### config.mk
export PLATFORM = asap7
export DESIGN_NAME = counter_seq_ctrl
export DESIGN_NICKNAME = d
export VERILOG_FILES = /design/src/rtl/counter_seq_ctrl.sv
export SDC_FILE = /design/constraint.sdc
export NUM_CORES = 1
export LEC_CHECK = 0
export BUFFER_PORTS_ARGS = -buffer_cell BUFx4_ASAP7_75t_R
export CAP_MARGIN = 20
export CELL_PAD_IN_SITES_DETAIL_PLACEMENT = 0
export CELL_PAD_IN_SITES_GLOBAL_PLACEMENT = 1
export CORE_MARGIN = 1.2
export CORE_UTILIZATION = 42
export CORNER = BC
export CTS_CLUSTER_DIAMETER = 25
export DETAILED_ROUTE_END_ITERATION = 8
export PLACE_DENSITY_LB_ADDON = 0.1
export SLEW_MARGIN = 20
export SYNTH_ARGS = -nofsm -noshare
export SYNTH_HDL_FRONTEND = slang
export SYNTH_SLANG_ARGS = --single-unit
### constraint.sdc
# times in ps, capacitances in fF
create_clock -name clk -period 260 [get_ports clk]
set_input_delay 39 -clock clk [delete_from_list [all_inputs] [get_ports clk]]
set_output_delay 39 -clock clk [all_outputs]
set_load 5 [all_outputs]
### src/rtl/counter_seq_ctrl.sv
// counter_seq_ctrl
//   Sequencer/controller for an event counter. A configuration (terminal
//   limit, prescale divisor, one-shot/periodic mode) is latched through a
//   valid/ready handshake. start/stop commands move the counter through
//   RUN, HOLD and DONE. A registered one-cycle tc_pulse marks every
//   arrival at the terminal count.
//
//   Handshake: a configuration transfer happens on a rising clk edge where
//   cfg_valid and cfg_ready are both high. cfg_ready depends on state only
//   (high in IDLE and DONE). The master keeps cfg_valid and the cfg_* fields
//   stable until the transfer happens.
//
// Ports:
//   clk           system clock, all state on the rising edge
//   re            asynchronous active-low reset
//   cfg_valid     configuration offered
//   cfg_ready     configuration accepted this cycle when high with cfg_valid
//   cfg_limit     terminal count value
//   cfg_prescale  clock cycles per count tick, minus one
//   cfg_mode      0 = one-shot, 1 = periodic
//   start         start / resume command
//   stop          pause / abort command (wins over start)
//   count         current count value, registered
//   tc_pulse      one-cycle pulse when count reaches limit
//   busy          high in RUN or HOLD
//   done          high in DONE
//   dbg_state     current FSM state (IDLE=0, RUN=1, HOLD=2, DONE=3)
module counter_seq_ctrl #(
    parameter int WIDTH      = 8,
    parameter int PRESCALE_W = 4
) (
    input  logic                  clk,
    input  logic                  re,
    input  logic                  cfg_valid,
    output logic                  cfg_ready,
    input  logic [WIDTH-1:0]      cfg_limit,
    input  logic [PRESCALE_W-1:0] cfg_prescale,
    input  logic                  cfg_mode,
    input  logic                  start,
    input  logic                  stop,
    output logic [WIDTH-1:0]      count,
    output logic                  tc_pulse,
    output logic                  busy,
    output logic                  done,
    output logic [1:0]            dbg_state
);

    typedef enum logic [1:0] {
        IDLE = 2'd0,
        RUN  = 2'd1,
        HOLD = 2'd2,
        DONE = 2'd3
    } state_t;

    state_t                  state_q,    state_d;
    logic [WIDTH-1:0]        count_q,    count_d;
    logic [PRESCALE_W-1:0]   pre_q,      pre_d;
    logic [WIDTH-1:0]        limit_q,    limit_d;
    logic [PRESCALE_W-1:0]   prescale_q, prescale_d;
    logic                    mode_q,     mode_d;
    logic                    tc_q,       tc_d;
    logic                    busy_q,     busy_d;
    logic                    done_q,     done_d;

    logic                    cfg_hs;

    assign cfg_ready = (state_q == IDLE) || (state_q == DONE);
    assign cfg_hs    = cfg_valid && cfg_ready;

    always_comb begin
        state_d    = state_q;
        count_d    = count_q;
        pre_d      = pre_q;
        tc_d       = 1'b0;

        // A handshake in the same cycle as start is already visible here,
        // so the start check below sees the freshly offered configuration.
        limit_d    = cfg_hs ? cfg_limit    : limit_q;
        prescale_d = cfg_hs ? cfg_prescale : prescale_q;
        mode_d     = cfg_hs ? cfg_mode     : mode_q;

        case (state_q)
            IDLE, DONE: begin
                if (stop) begin
                    state_d = IDLE;
                    count_d = '0;
                    pre_d   = '0;
                end else if (start && (limit_d != '0)) begin
                    state_d = RUN;
                    count_d = '0;
                    pre_d   = '0;
                end
            end
            RUN: begin
                if (stop) begin
                    state_d = HOLD;
                end else if (pre_q == prescale_q) begin
                    pre_d = '0;
                    if (count_q == limit_q) begin
                        // Periodic wrap; one-shot never gets here.
                        count_d = '0;
                    end else begin
                        count_d = count_q + 1'b1;
                        if ((count_q + 1'b1) == limit_q) begin
                            tc_d = 1'b1;
                            if (!mode_q) begin
                                state_d = DONE;
                            end
                        end
                    end
                end else begin
                    pre_d = pre_q + 1'b1;
                end
            end
            HOLD: begin
                if (stop) begin
                    state_d = IDLE;
                    count_d = '0;
                    pre_d   = '0;
                end else if (start) begin
                    // Resume from the frozen count and prescale phase.
                    state_d = RUN;
                end
            end
            default: begin
                state_d = IDLE;
                count_d = '0;
                pre_d   = '0;
            end
        endcase

        busy_d = (state_d == RUN) || (state_d == HOLD);
        done_d = (state_d == DONE);
    end

    always_ff @(posedge clk or negedge re) begin
        if (!re) begin
            state_q    <= IDLE;
            count_q    <= '0;
            pre_q      <= '0;
            limit_q    <= '0;
            prescale_q <= '0;
            mode_q     <= 1'b0;
            tc_q       <= 1'b0;
            busy_q     <= 1'b0;
            done_q     <= 1'b0;
        end else begin
            state_q    <= state_d;
            count_q    <= count_d;
            pre_q      <= pre_d;
            limit_q    <= limit_d;
            prescale_q <= prescale_d;
            mode_q     <= mode_d;
            tc_q       <= tc_d;
            busy_q     <= busy_d;
            done_q     <= done_d;
        end
    end

    assign count     = count_q;
    assign tc_pulse  = tc_q;
    assign busy      = busy_q;
    assign done      = done_q;
    assign dbg_state = state_q;

endmodule
Word level (Yosys, flattened, before mapping)
Cells that the tools add are included.

word-level totals
  register bits after elaboration = 30
  bits of input ports = 18
  output and inout bits = 14
  logic and storage cells = 62

operators by class
  add/sub/neg operators = 2
  equal/unequal tests = 13
  muxes and demuxes = 29
  reductions and logical operators = 9

operator list
  cell                   number
  $mux W8                7
  $pmux W8 S3            1
  $mux W4                5
  $mux W2                9
  $eq A8 B8 Y1           2
  $pmux W4 S3            1
  $add A8 B1 Y8 const B  1
  $eq A2 B2 Y1 const B   4
  $reduce_bool A8 Y1     1
  $ne A2 B2 Y1 const B   3
  $pmux W2 S3            1
  $mux W1                5
  $add A4 B1 Y4 const B  1
  $eq A2 B1 Y1 const B   2
  $eq A4 B4 Y1           1
  $reduce_and A4 Y1      1
  $ne A3 B3 Y1 const B   1
  $reduce_and A3 Y1      1
  $logic_and A1 B1 Y1    2
  $logic_not A2 Y1       1
  $logic_or A1 B1 Y1     2
  $reduce_or A2 Y1       1

Depth between registers and ports, before layout
Gate-level depths: netlist (run 1).

  depth after elaboration = 11
  gate-level depth with buffers = 8

Worst setup path before layout (run 1)
OpenSTA, ideal clock, no wires.

  kind = register to register
  from = register state_q[1] (netlist: dbg_state[1])
  to = register count_q[6] (netlist: count[6])
  arrival = 213.8 ps
  required time = 245.1 ps
  setup slack = 31.3 ps
  stages on the path, launching flop included = 9
  period minus slack after synthesis = 228.7 ps
  path through = DFFASRHQNx1 -> BUFx6f -> XOR2x2 -> INVx5 -> AND2x4 -> OA21x2 -> AO21x2 -> NAND2x2 -> AO221x2

between the ends
  word-level cells in the longest chain between the ends = 8

RTL lines
  element                                           RTL line  RTL
  start, declared                                   55        state_t state_q, state_d;
  start signal, assigned                            148       state_q <= state_d;
  $eq A2 B2 Y1 or $logic_not A2 Y1 (tied branches)  67        assign cfg_ready = (state_q == IDLE) || (state_q == DONE);
  $logic_or A1 B1 Y1 (*)                            67
  via cfg_ready                                     35        output logic cfg_ready,
  $logic_and A1 B1 Y1 (*)                           68        assign cfg_hs = cfg_valid && cfg_ready;
  $mux W8 (*)                                       78        limit_d = cfg_hs ? cfg_limit : limit_q;
  $reduce_bool A8 Y1 (*)                            88        end else if (start && (limit_d != '0)) begin
  $logic_and A1 B1 Y1 (*)                           88
  $ne A3 B3 Y1 (no source line) (*)                 --
  $reduce_and A4 Y1 (no source line) (*)            --
  end signal, assigned                              149       count_q <= count_d;
  end, declared                                     56        logic [WIDTH-1:0] count_q, count_d;

The timed path passes the listed nets; every way through them passes the cells marked *.
A chain may end at the register's enable or synchronous reset.

Worst setup path after layout (run 1)
  from = register pre_q[1]
  to = register count_q[4] (netlist: count[4])

between the ends
  word-level cells in the longest chain between the ends = 3

RTL lines
  element                             RTL line  RTL
  start, declared                     57        logic [PRESCALE_W-1:0] pre_q, pre_d;
  start signal, assigned              150       pre_q <= pre_d;
  $eq A4 B4 Y1                        97        end else if (pre_q == prescale_q) begin
  $ne A2 B2 Y1 (no source line)       --
  $reduce_and A4 Y1 (no source line)  --

Every way passes these cells.

==> results.cfg, run 1 <==
[final_layout]
fin_cells = 338
fin_util = 0.541
n_antenna_cell = 0
seq_area_um2 = 11.4
nFillCells = 385
multiInputGateArea_um2 = 16.2
layout-drive-gt1-share = 0.381
synthToLayoutAreaGrowth_pct = 24.5
nNetsFinal = 295

[placed_design]
dp_hpwl_um = 447
port-buffer-count = 31
place.gp.congestion = 0.548
placedCellCount = 330

[drt]
drc = 0
drtPass1Iterations = 4
wirelength_um = 577
ant_nets = 0
avgViaCountPerCell = 6.24
dr_total_vias = 2108
wl_per_cell_um = 1.71
drt_iter0_markers = 47

[timing]
finalSetupTns_ps = 0
rsz0062_at_grt = false
tightest_slew_ps = 59.5
max_slew_margin = 0.814
drv_slew = 0
final.setup_skew_ps = 3.77
finalCriticalPeriod_ps = 232
hold_viol_final = 0
fmax_ghz = 4.31
setup_viol = 0
post-route-period-util = 0.893

[synthesis]
yosysWarnings = 1
yosysMostFrequentCell = DFFASRHQNx1
synthTopCellsByArea = DFFASRHQNx1, XOR2x2, OA21x2, AO21x1, AND3x1
ys_ff_latch = 30
synthCells = 209
yosysTopAreaCell = DFFASRHQNx1
ys.flop_type = DFFASRHQNx1
synthTopCellsByCount = DFFASRHQNx1, INVx1, AO21x1
avgSynthCellArea_um2 = 0.139
yosysSeqAreaShare = 0.391
ys_types = 29
ys_async_sr_fraction = 1.00
synthesis.area_um2 = 29.1
synth_top_area_share = 0.391

[grt]
grt_pass1_vias = 1920
grt_overflow = 0
grt_pass1_wl_um = 930
grtUsageTotal = 0.0647
grt_max_degree = 31

[clock_tree]
clock_latency_ps = 37
clockBufferDepth = 2
postCtsSetupBuffers = 0
cts_root_buffer = BUFx2
hold_buffers = 0
htree_levels = 2
cts-buffers-inserted = 5
cts.reportedPaths.clkPinSlew_ps = 22
cts_tree = done
cts.repair.resized = 0
cts_sinks = 30

[floorplan]
core-area_um2 = 66.9
die_h_um = 10.7
ios = 32
die_area_um2 = 115
die_x_um = 10.7
row_count = 30
start_util = 0.434

[setup_path]
worst-path-max-fanout = 8
r2r_slack_ps = 28
critPathLaunchType = flop
r2r_end = count[4]
cp_data_required_time_ps = 285
ff2ff_path_depth = 6
crit_arrival_ps = 257
end_kind = flop
path_class = reg -> reg
rr_startpoint = pre_q[1]

[min_path]
hp-class = in -> async

[power]
power_leakage_uw = 0.0192
ir_drop_v = 0.00320
power_density_nw_per_um2 = 13800

[job]
drv_cap = 0

[status]
outcome = finished, final reports clean
==> area by class of cell <==
cell class,instances,share of cell area
timing repair buffer,37,0.102
tap,60,0.0484
sequential,30,0.314
tie,30,0.0363
clock buffer,8,0.0234
multi-input combinational,151,0.447
inverter,22,0.0282
==> stage by stage <==
step / total power [uW] / worst slack, ps / area, um2 / hold slack, ps
final: 500 / 27.7 / 36.2 / 10.6
after global routing: 518 / 21.5 / 36.2 / 8.98
after CTS: 503 / 26.7 / 36.2 / 11.0
after detailed placement: 371 / 30.5 / 35.3 / 46.7
after global placement: 371 / 32.7 / 35.3 / 45.9
after floorplan: 333 / 31.3 / 30.3 / 22.1
==> layout by cell type, fill, tap and decap left out <==
master / Yosys / layout
BUFx2: 4 / 6
AO21x2: 1 / 1
AND4x1: 3 / 3
DFFASRHQNx1: 30 / 30
OR2x2: 5 / 5
OR5x1: 1 / 1
OA21x2: 15 / 15
OR4x1: 8 / 8
NAND2x1: 9 / 9
AND3x1: 16 / 16
TIEHIx1: 1 / 30
INVx5: 1 / 1
AO22x1: 1 / 1
AND5x1: 3 / 3
INVx1: 21 / 21
AOI21x1: 8 / 8
XNOR2x2: 5 / 5
BUFx12: 0 / 1
BUFx8: 0 / 1
AND2x4: 1 / 1
BUFx4: 0 / 31
NOR3x1: 1 / 1
NAND2x2: 1 / 1
AO221x2: 7 / 7
OR3x1: 5 / 5
XOR2x2: 13 / 13
AO21x1: 17 / 17
OAI21x1: 4 / 4
BUFx3: 0 / 6
NOR2x1: 15 / 15
OA211x2: 2 / 2
AND2x2: 10 / 10
==> registers in the layout, summed over array words and instances, names as in the netlist <==
name        count
count           8
limit_q         8
pre_q           4
prescale_q      4
dbg_state       2
busy            1
done            1
mode_q          1
tc_pulse        1
==> cell families (layout without fill, tap and decap cells) <==
kind of cell | count (synthesis) | in the layout | share of synthesized area
other cells | 1 | 30 | 0.00151
buf+inv | 27 | 67 | 0.0502
compound gates | 55 | 55 | 0.207
simple gates | 78 | 78 | 0.251
flops | 30 | 30 | 0.391
xor+xnor | 18 | 18 | 0.0993
==> worst max-delay path, stage by stage (launching register included) <==
cell and delay, ps:
DFFASRHQNx1 60, XOR2x2 25, OR4x1 35, NAND2x1 24
AND3x1 38, AND3x1 21, AO221x2 16
==> worst max-delay path by stage <==
stage,slack (ps),cells after the start,end,start
global route,21,6,count[7],pre_q[1]
finish,28,6,count[4],pre_q[1]
global placement,33,6,count[5],pre_q[1]
detailed placement,30,6,count[5],pre_q[1]
CTS,27,6,count[5],pre_q[1]
floorplan,31,8,count[6],dbg_state[1]
==> metal layers <==
metal,part of all wire,track usage,wire (um),up-vias
M2,0.43,0.159,248,1153
M5,0.019,0.0171,11,0
M7,0,0,0,-
M3,0.44,0.115,254,112
M1,-,-,-,832
M4,0.11,0.0269,62,11
M6,0,0,0,0
==> where the power goes <==
group / leakage [uW] / internal (uW) / switching, uW
combinational: 0.0153 / 99.2 / 86.4
clock: 0.000641 / 73.7 / 60.2
sequential: 0.00328 / 152 / 29.0
Note: power is estimated with default switching activity, not from simulation.
==> run 2: changes to the inputs <==
- ABC_AREA: unset -> 1
- BUFFER_PORTS_ARGS: -buffer_cell BUFx4_ASAP7_75t_R -> unset
- DONT_BUFFER_PORTS: unset -> 1
==> results.cfg, run 2 <==
[status]
outcome = finished, final reports clean

[timing]
finalCriticalPeriod_ps = 248
tightest_slew_ps = 111
hold_viol_final = 0
finalSetupTns_ps = 0
final.setup_skew_ps = 3.98
post-route-period-util = 0.953
setup_viol = 0
drv_slew = 0
worst_slack_ps = 12.2
rsz0062_at_grt = false
max_slew_margin = 0.654
fmax_ghz = 4.04

[power]
power_leakage_uw = 0.0209
power_switching_uw = 245
power_density_nw_per_um2 = 14100
swShare = 0.427
p_int_uw = 329
pwr-share-seq = 0.316
ir_drop_v = 0.00401
pwr-share-comb = 0.494
clockPowerShare = 0.190

[synthesis]
yosysTopAreaCell = DFFASRHQNx1
synthCells = 262
avgSynthCellArea_um2 = 0.136
yosysSeqAreaShare = 0.320
yosysWarnings = 1
synth_top_area_share = 0.320
synthesis.area_um2 = 35.5
ys.flop_type = DFFASRHQNx1
yosysMostFrequentCell = INVx1
ys_async_sr_fraction = 1.00
ys_types = 27
ys_ff_latch = 30
synthTopCellsByArea = DFFASRHQNx1, OAI21x1, NAND2x1, NAND3x1, XOR2x2
synthTopCellsByCount = INVx1, OAI21x1, NAND2x1

[drt]
drc = 0
dr_total_vias = 2268
avgViaCountPerCell = 5.89
wirelength_um = 647
drt_iter0_markers = 27
m3_length_um = 315
wl_per_cell_um = 1.68
wl_m4_um = 49
wl_m2_um = 253
ant_nets = 0
drtPass1Iterations = 2

[final_layout]
nFillCells = 474
nNetsFinal = 337
n_antenna_cell = 0
synthToLayoutAreaGrowth_pct = 14.8
final_cell_mix = INVx1, OAI21x1, NAND2x1, DFFASRHQNx1, TIEHIx1
layout_commonest_cell = INVx1
layout-drive-gt1-share = 0.257

[grt]
grt_max_degree = 31
grt_pass1_vias = 2124
grt_pass1_wl_um = 1060
grtUsageTotal = 0.0610
grt_overflow = 0

[setup_path]
worst-path-max-fanout = 12
crit_slowest_cell = DFFASRHQNx1
critPathLaunchType = flop
path_class = reg -> reg
cp_data_required_time_ps = 283
critPathMaxStageDelay_ps = 54
crit_arrival_ps = 271
cp_cell_sequence = XOR2x2 -> BUFx3 -> OAI21x1 -> OAI21x1 -> NAND2x1 -> NOR2x1 -> NAND2x1 -> AOI21x1 -> AOI21x1 -> BUFx6f -> NAND3x1 -> NAND2x2
end_kind = flop

[clock_tree]
cts-buffers-inserted = 5
cts_root_buffer = BUFx2
clockBufferDepth = 2
cts_tree = done
htree_levels = 2
clock_latency_ps = 38
cts_sinks = 30
cts.reportedPaths.clkPinSlew_ps = 24

[placed_design]
place.gp.congestion = 0.552
dp_hpwl_um = 506
port-buffer-count = 0
dp_slack_ps = 10.3

[floorplan]
core-area_um2 = 81.3
die_x_um = 11.6
row_count = 33
ios = 32
die_h_um = 11.6
die_area_um2 = 134
start_util = 0.437

[job]
drv_cap = 0

[min_path]
hp-class = in -> reg
==> run 2: cell count changes in the layout (fill, tap and decap cells not counted), sizes merged, moves of 5 or more <==
cell / before / now
OR3: 5 / 0
BUF: 45 / 37
AND3: 16 / 11
OR2: 5 / 0
INV: 22 / 43
OR4: 8 / 3
AO21: 18 / 5
AO221: 7 / 0
OAI21: 4 / 40
AND2: 11 / 4
NAND2: 10 / 42
OA21: 15 / 8
NAND3: 0 / 17
==> run 2: metrics by stage <==
step	instance area, um2	hold WS [ps]	utilization	std cells	total power, uW
detailed placement	38.8	23.2	0.477	361	454
floorplan	36.8	22.1	-	291	436
global route	40.8	2.68	0.501	385	596
global placement	38.8	22.8	0.477	361	453
finish	40.8	3.70	0.501	385	573
CTS	39.8	0.521	0.490	374	569
==> run 2: final cells by class <==
type,instances,area (um2),share of cell area
Multi-Input combinational cell,179,20.9,0.513
Sequential cell,30,11.4,0.279
Timing Repair Buffer,31,2.78,0.0683
Tap cell,66,1.92,0.0472
Inverter,42,1.85,0.0454
Tie cell,30,1.31,0.0322
Clock buffer,6,0.539,0.0132
Clock inverter,1,0.0729,0.00179
==> run 2: cells by family (layout without fill, tap and decap cells) <==
group	after synthesis	in the layout	synth area share
AO/OA/AOI/OAI	60	60	0.194
XOR/XNOR	23	23	0.104
buffers and inverters	52	80	0.0895
flip-flops	30	30	0.320
other	1	30	0.00123
AND/OR/NAND/NOR	96	96	0.291
==> run 2: routing by layer <==
layer / GRT usage / part of all wire
M3: 0.122 / 0.49
M6: 0 / 0
M7: 0 / 0
M5: 0.0191 / 0.043
M4: 0.0241 / 0.076
M2: 0.133 / 0.39
==> run 2: power groups by stage <==
stage | sequential (uW) | clock [uW] | combinational (uW)
final | 181 | 109 | 283
after global routing | 184 | 115 | 297
after CTS | 182 | 112 | 275
after detailed placement | 186 | 0 | 268
after global placement | 186 | 0 | 267
after floorplan | 182 | 0 | 254
==> run 2: worst max-delay path: cells and delay by family (launching register included) <==
kind	cells	cell delay, ps
flops	1	54
buf+inv	2	38
compound gates	4	44
simple gates	5	58
xor+xnor	1	31
==> run 2: final timing paths <==
check | depth (start not counted) | from | endpoint | slack, ps
setup / recovery | 12 | dbg_state[1] | count[1] | 12
hold / removal | 2 | cfg_limit[2] | limit_q[2] | 4
setup reg to reg | 12 | dbg_state[1] | count[1] | 12
hold reg to reg | 1 | pre_q[3] | pre_q[3] | 46
max in group asynchronous | 1 | re | count[5] | 217
min in group asynchronous | 1 | re | limit_q[0] | 12
==> run 2: what timing repair did <==
item                       in CTS  in global routing
resized for setup               0                  0
setup endpoints to repair       0                  8
hold buffers                    6                  5
hold endpoints to repair       34                  5
setup buffers                   0                  6
==> run 3: changes to the inputs <==
- CORE_MARGIN: 1.2 -> 0.5
==> results.cfg, run 3 (synthesized netlist as in run 2, its figures left out) <==
[status]
outcome = finished, final reports clean

[floorplan]
core-area_um2 = 81.3
die_x_um = 10.2
die_h_um = 10.2
die_area_um2 = 104
ios = 32
start_util = 0.437
row_count = 33

[power]
power_density_nw_per_um2 = 14700
pwr-share-seq = 0.304
p_int_uw = 351
clockPowerShare = 0.231
pwr-share-comb = 0.465
power_leakage_uw = 0.0209
ir_drop_v = 0.00327
power.total_uw = 599
power_switching_uw = 248
swShare = 0.414

[setup_path]
worst-path-max-fanout = 9
critical-path-top-delay-family = simple AND/OR/NAND/NOR gates
path_class = reg -> reg
critPathLaunchType = flop
crit_arrival_ps = 275
r2r_slack_ps = 9
r2r_end = count[1]
ff2ff_path_depth = 12
cp_cell_sequence = XNOR2x1 -> BUFx3 -> NAND3x1 -> NAND2x1 -> NOR2x1 -> NAND2x1 -> OAI21x1 -> NAND2x1 -> OAI21x1 -> BUFx3 -> OAI21x1 -> NAND2x2
rr_startpoint = dbg_state[1]
crit_slowest_cell = DFFASRHQNx1
cp_data_required_time_ps = 284
worst-path-buf-inv = 2
critPathMaxStageDelay_ps = 54
startpoint = dbg_state[1]
end_kind = flop

[min_path]
hp-class = in -> reg
hp-start = cfg_limit[2]
hold_depth = 2
whs_endpoint = limit_q[2]

[clock_tree]
cts_tree = done
cts_root_buffer = BUFx2
clock_latency_ps = 38
cts_sinks = 30
htree_levels = 2
cts.repair.resized = 0
clockBufferDepth = 2
cts-buffers-inserted = 5
cts.reportedPaths.clkPinSlew_ps = 25

[timing]
drv_slew = 0
finalSetupTns_ps = 0
final.setup_skew_ps = 3.77
worst_hold_slack_ps = 2.89
hold_viol_final = 0
post-route-period-util = 0.964
tightest_slew_ps = 107
max_slew_margin = 0.665
fmax_ghz = 3.99
rsz0062_at_grt = false
finalCriticalPeriod_ps = 251
setup_viol = 0

[drt]
wirelength_um = 626
drc = 0
ant_nets = 0
drt_iter0_markers = 22
dr_total_vias = 2276
drtPass1Iterations = 2
avgViaCountPerCell = 5.91
wl_per_cell_um = 1.63

[placed_design]
port-buffer-count = 0
place.gp.congestion = 0.507
dp_hpwl_um = 490
dpl_cell_area_um2 = 38.7

[grt]
grt_pass1_wl_um = 1020
grt-busiest-layer = M2
grtUsageTotal = 0.0799
use_m2 = 0.184
grtUsagem4 = 0.0250
grt_max_degree = 31
grt_use_m3 = 0.161
grt_overflow = 0
grt_pass1_vias = 2183

[final_layout]
nNetsFinal = 336
stdcell_area_um2 = 40.8
layout_commonest_cell = INVx1
synthToLayoutAreaGrowth_pct = 14.9
final_cell_mix = INVx1, OAI21x1, NAND2x1, DFFASRHQNx1, TIEHIx1
n_antenna_cell = 0
layout-drive-gt1-share = 0.257

[job]
drv_cap = 0
## run 3: cell count changes in the layout (fill, tap and decap cells not counted)
cell / previous run / this run
BUFx3: 16 / 17
INVx3: 1 / 0
BUFx12: 0 / 1
BUFx6f: 4 / 2
INVx4: 0 / 1
## run 3: final cells by class
| class | count | area, um2 |
|---|---|---|
| tap | 66 | 1.92 |
| multi-input combinational | 179 | 20.9 |
| fill | 485 | 40.5 |
| timing repair buffer | 30 | 2.58 |
| sequential | 30 | 11.4 |
| clock inverter | 1 | 0.0875 |
| inverter | 42 | 1.85 |
| clock buffer | 7 | 0.773 |
| tie | 30 | 1.31 |
## run 3: per-layer routing
metal | routed length (um) | vias up | part of all wire
M1 | - | 917 | -
M2 | 258 | 1261 | 0.41
M3 | 306 | 73 | 0.49
M4 | 40 | 25 | 0.064
M5 | 20 | 0 | 0.032
M6 | 0 | 0 | 0
M7 | 0 | - | 0
## run 3: how the worst max path moves through the flow
stage / to / slack [ps] / cells past startpoint
6_report: count[1] / 9 / 12
5_1_grt: count[1] / 1 / 12
4_1_cts: count[3] / 2 / 11
3_5_place_dp: count[0] / 6 / 11
3_3_place_gp: count[0] / 10 / 11
2_1_floorplan: count[4] / 6 / 14
## run 3: what timing repair did
action | in CTS | in global routing
hold endpoints to repair | 34 | 5
setup buffers | 0 | 5
hold buffers | 6 | 5
setup endpoints to repair | 0 | 9
## run 3: through the flow
step | utilization | setup slack (ps) | std cells
after floorplan | - | 5.97 | 291
after global placement | 0.475 | 9.77 | 361
after detailed placement | 0.475 | 6.22 | 361
after CTS | 0.491 | 1.52 | 375
after global routing | 0.502 | 1.34 | 385
final | 0.502 | 9.37 | 385
## run 3: power groups by stage
| stage | Combinational (uW) | Sequential (uW) | Clock, uW |
|---|---|---|---|
| after global placement | 264 | 186 | 0 |
| after floorplan | 254 | 182 | 0 |
| final | 278 | 182 | 139 |
| after CTS | 271 | 183 | 142 |
| after detailed placement | 265 | 187 | 0 |
| after global routing | 292 | 184 | 146 |
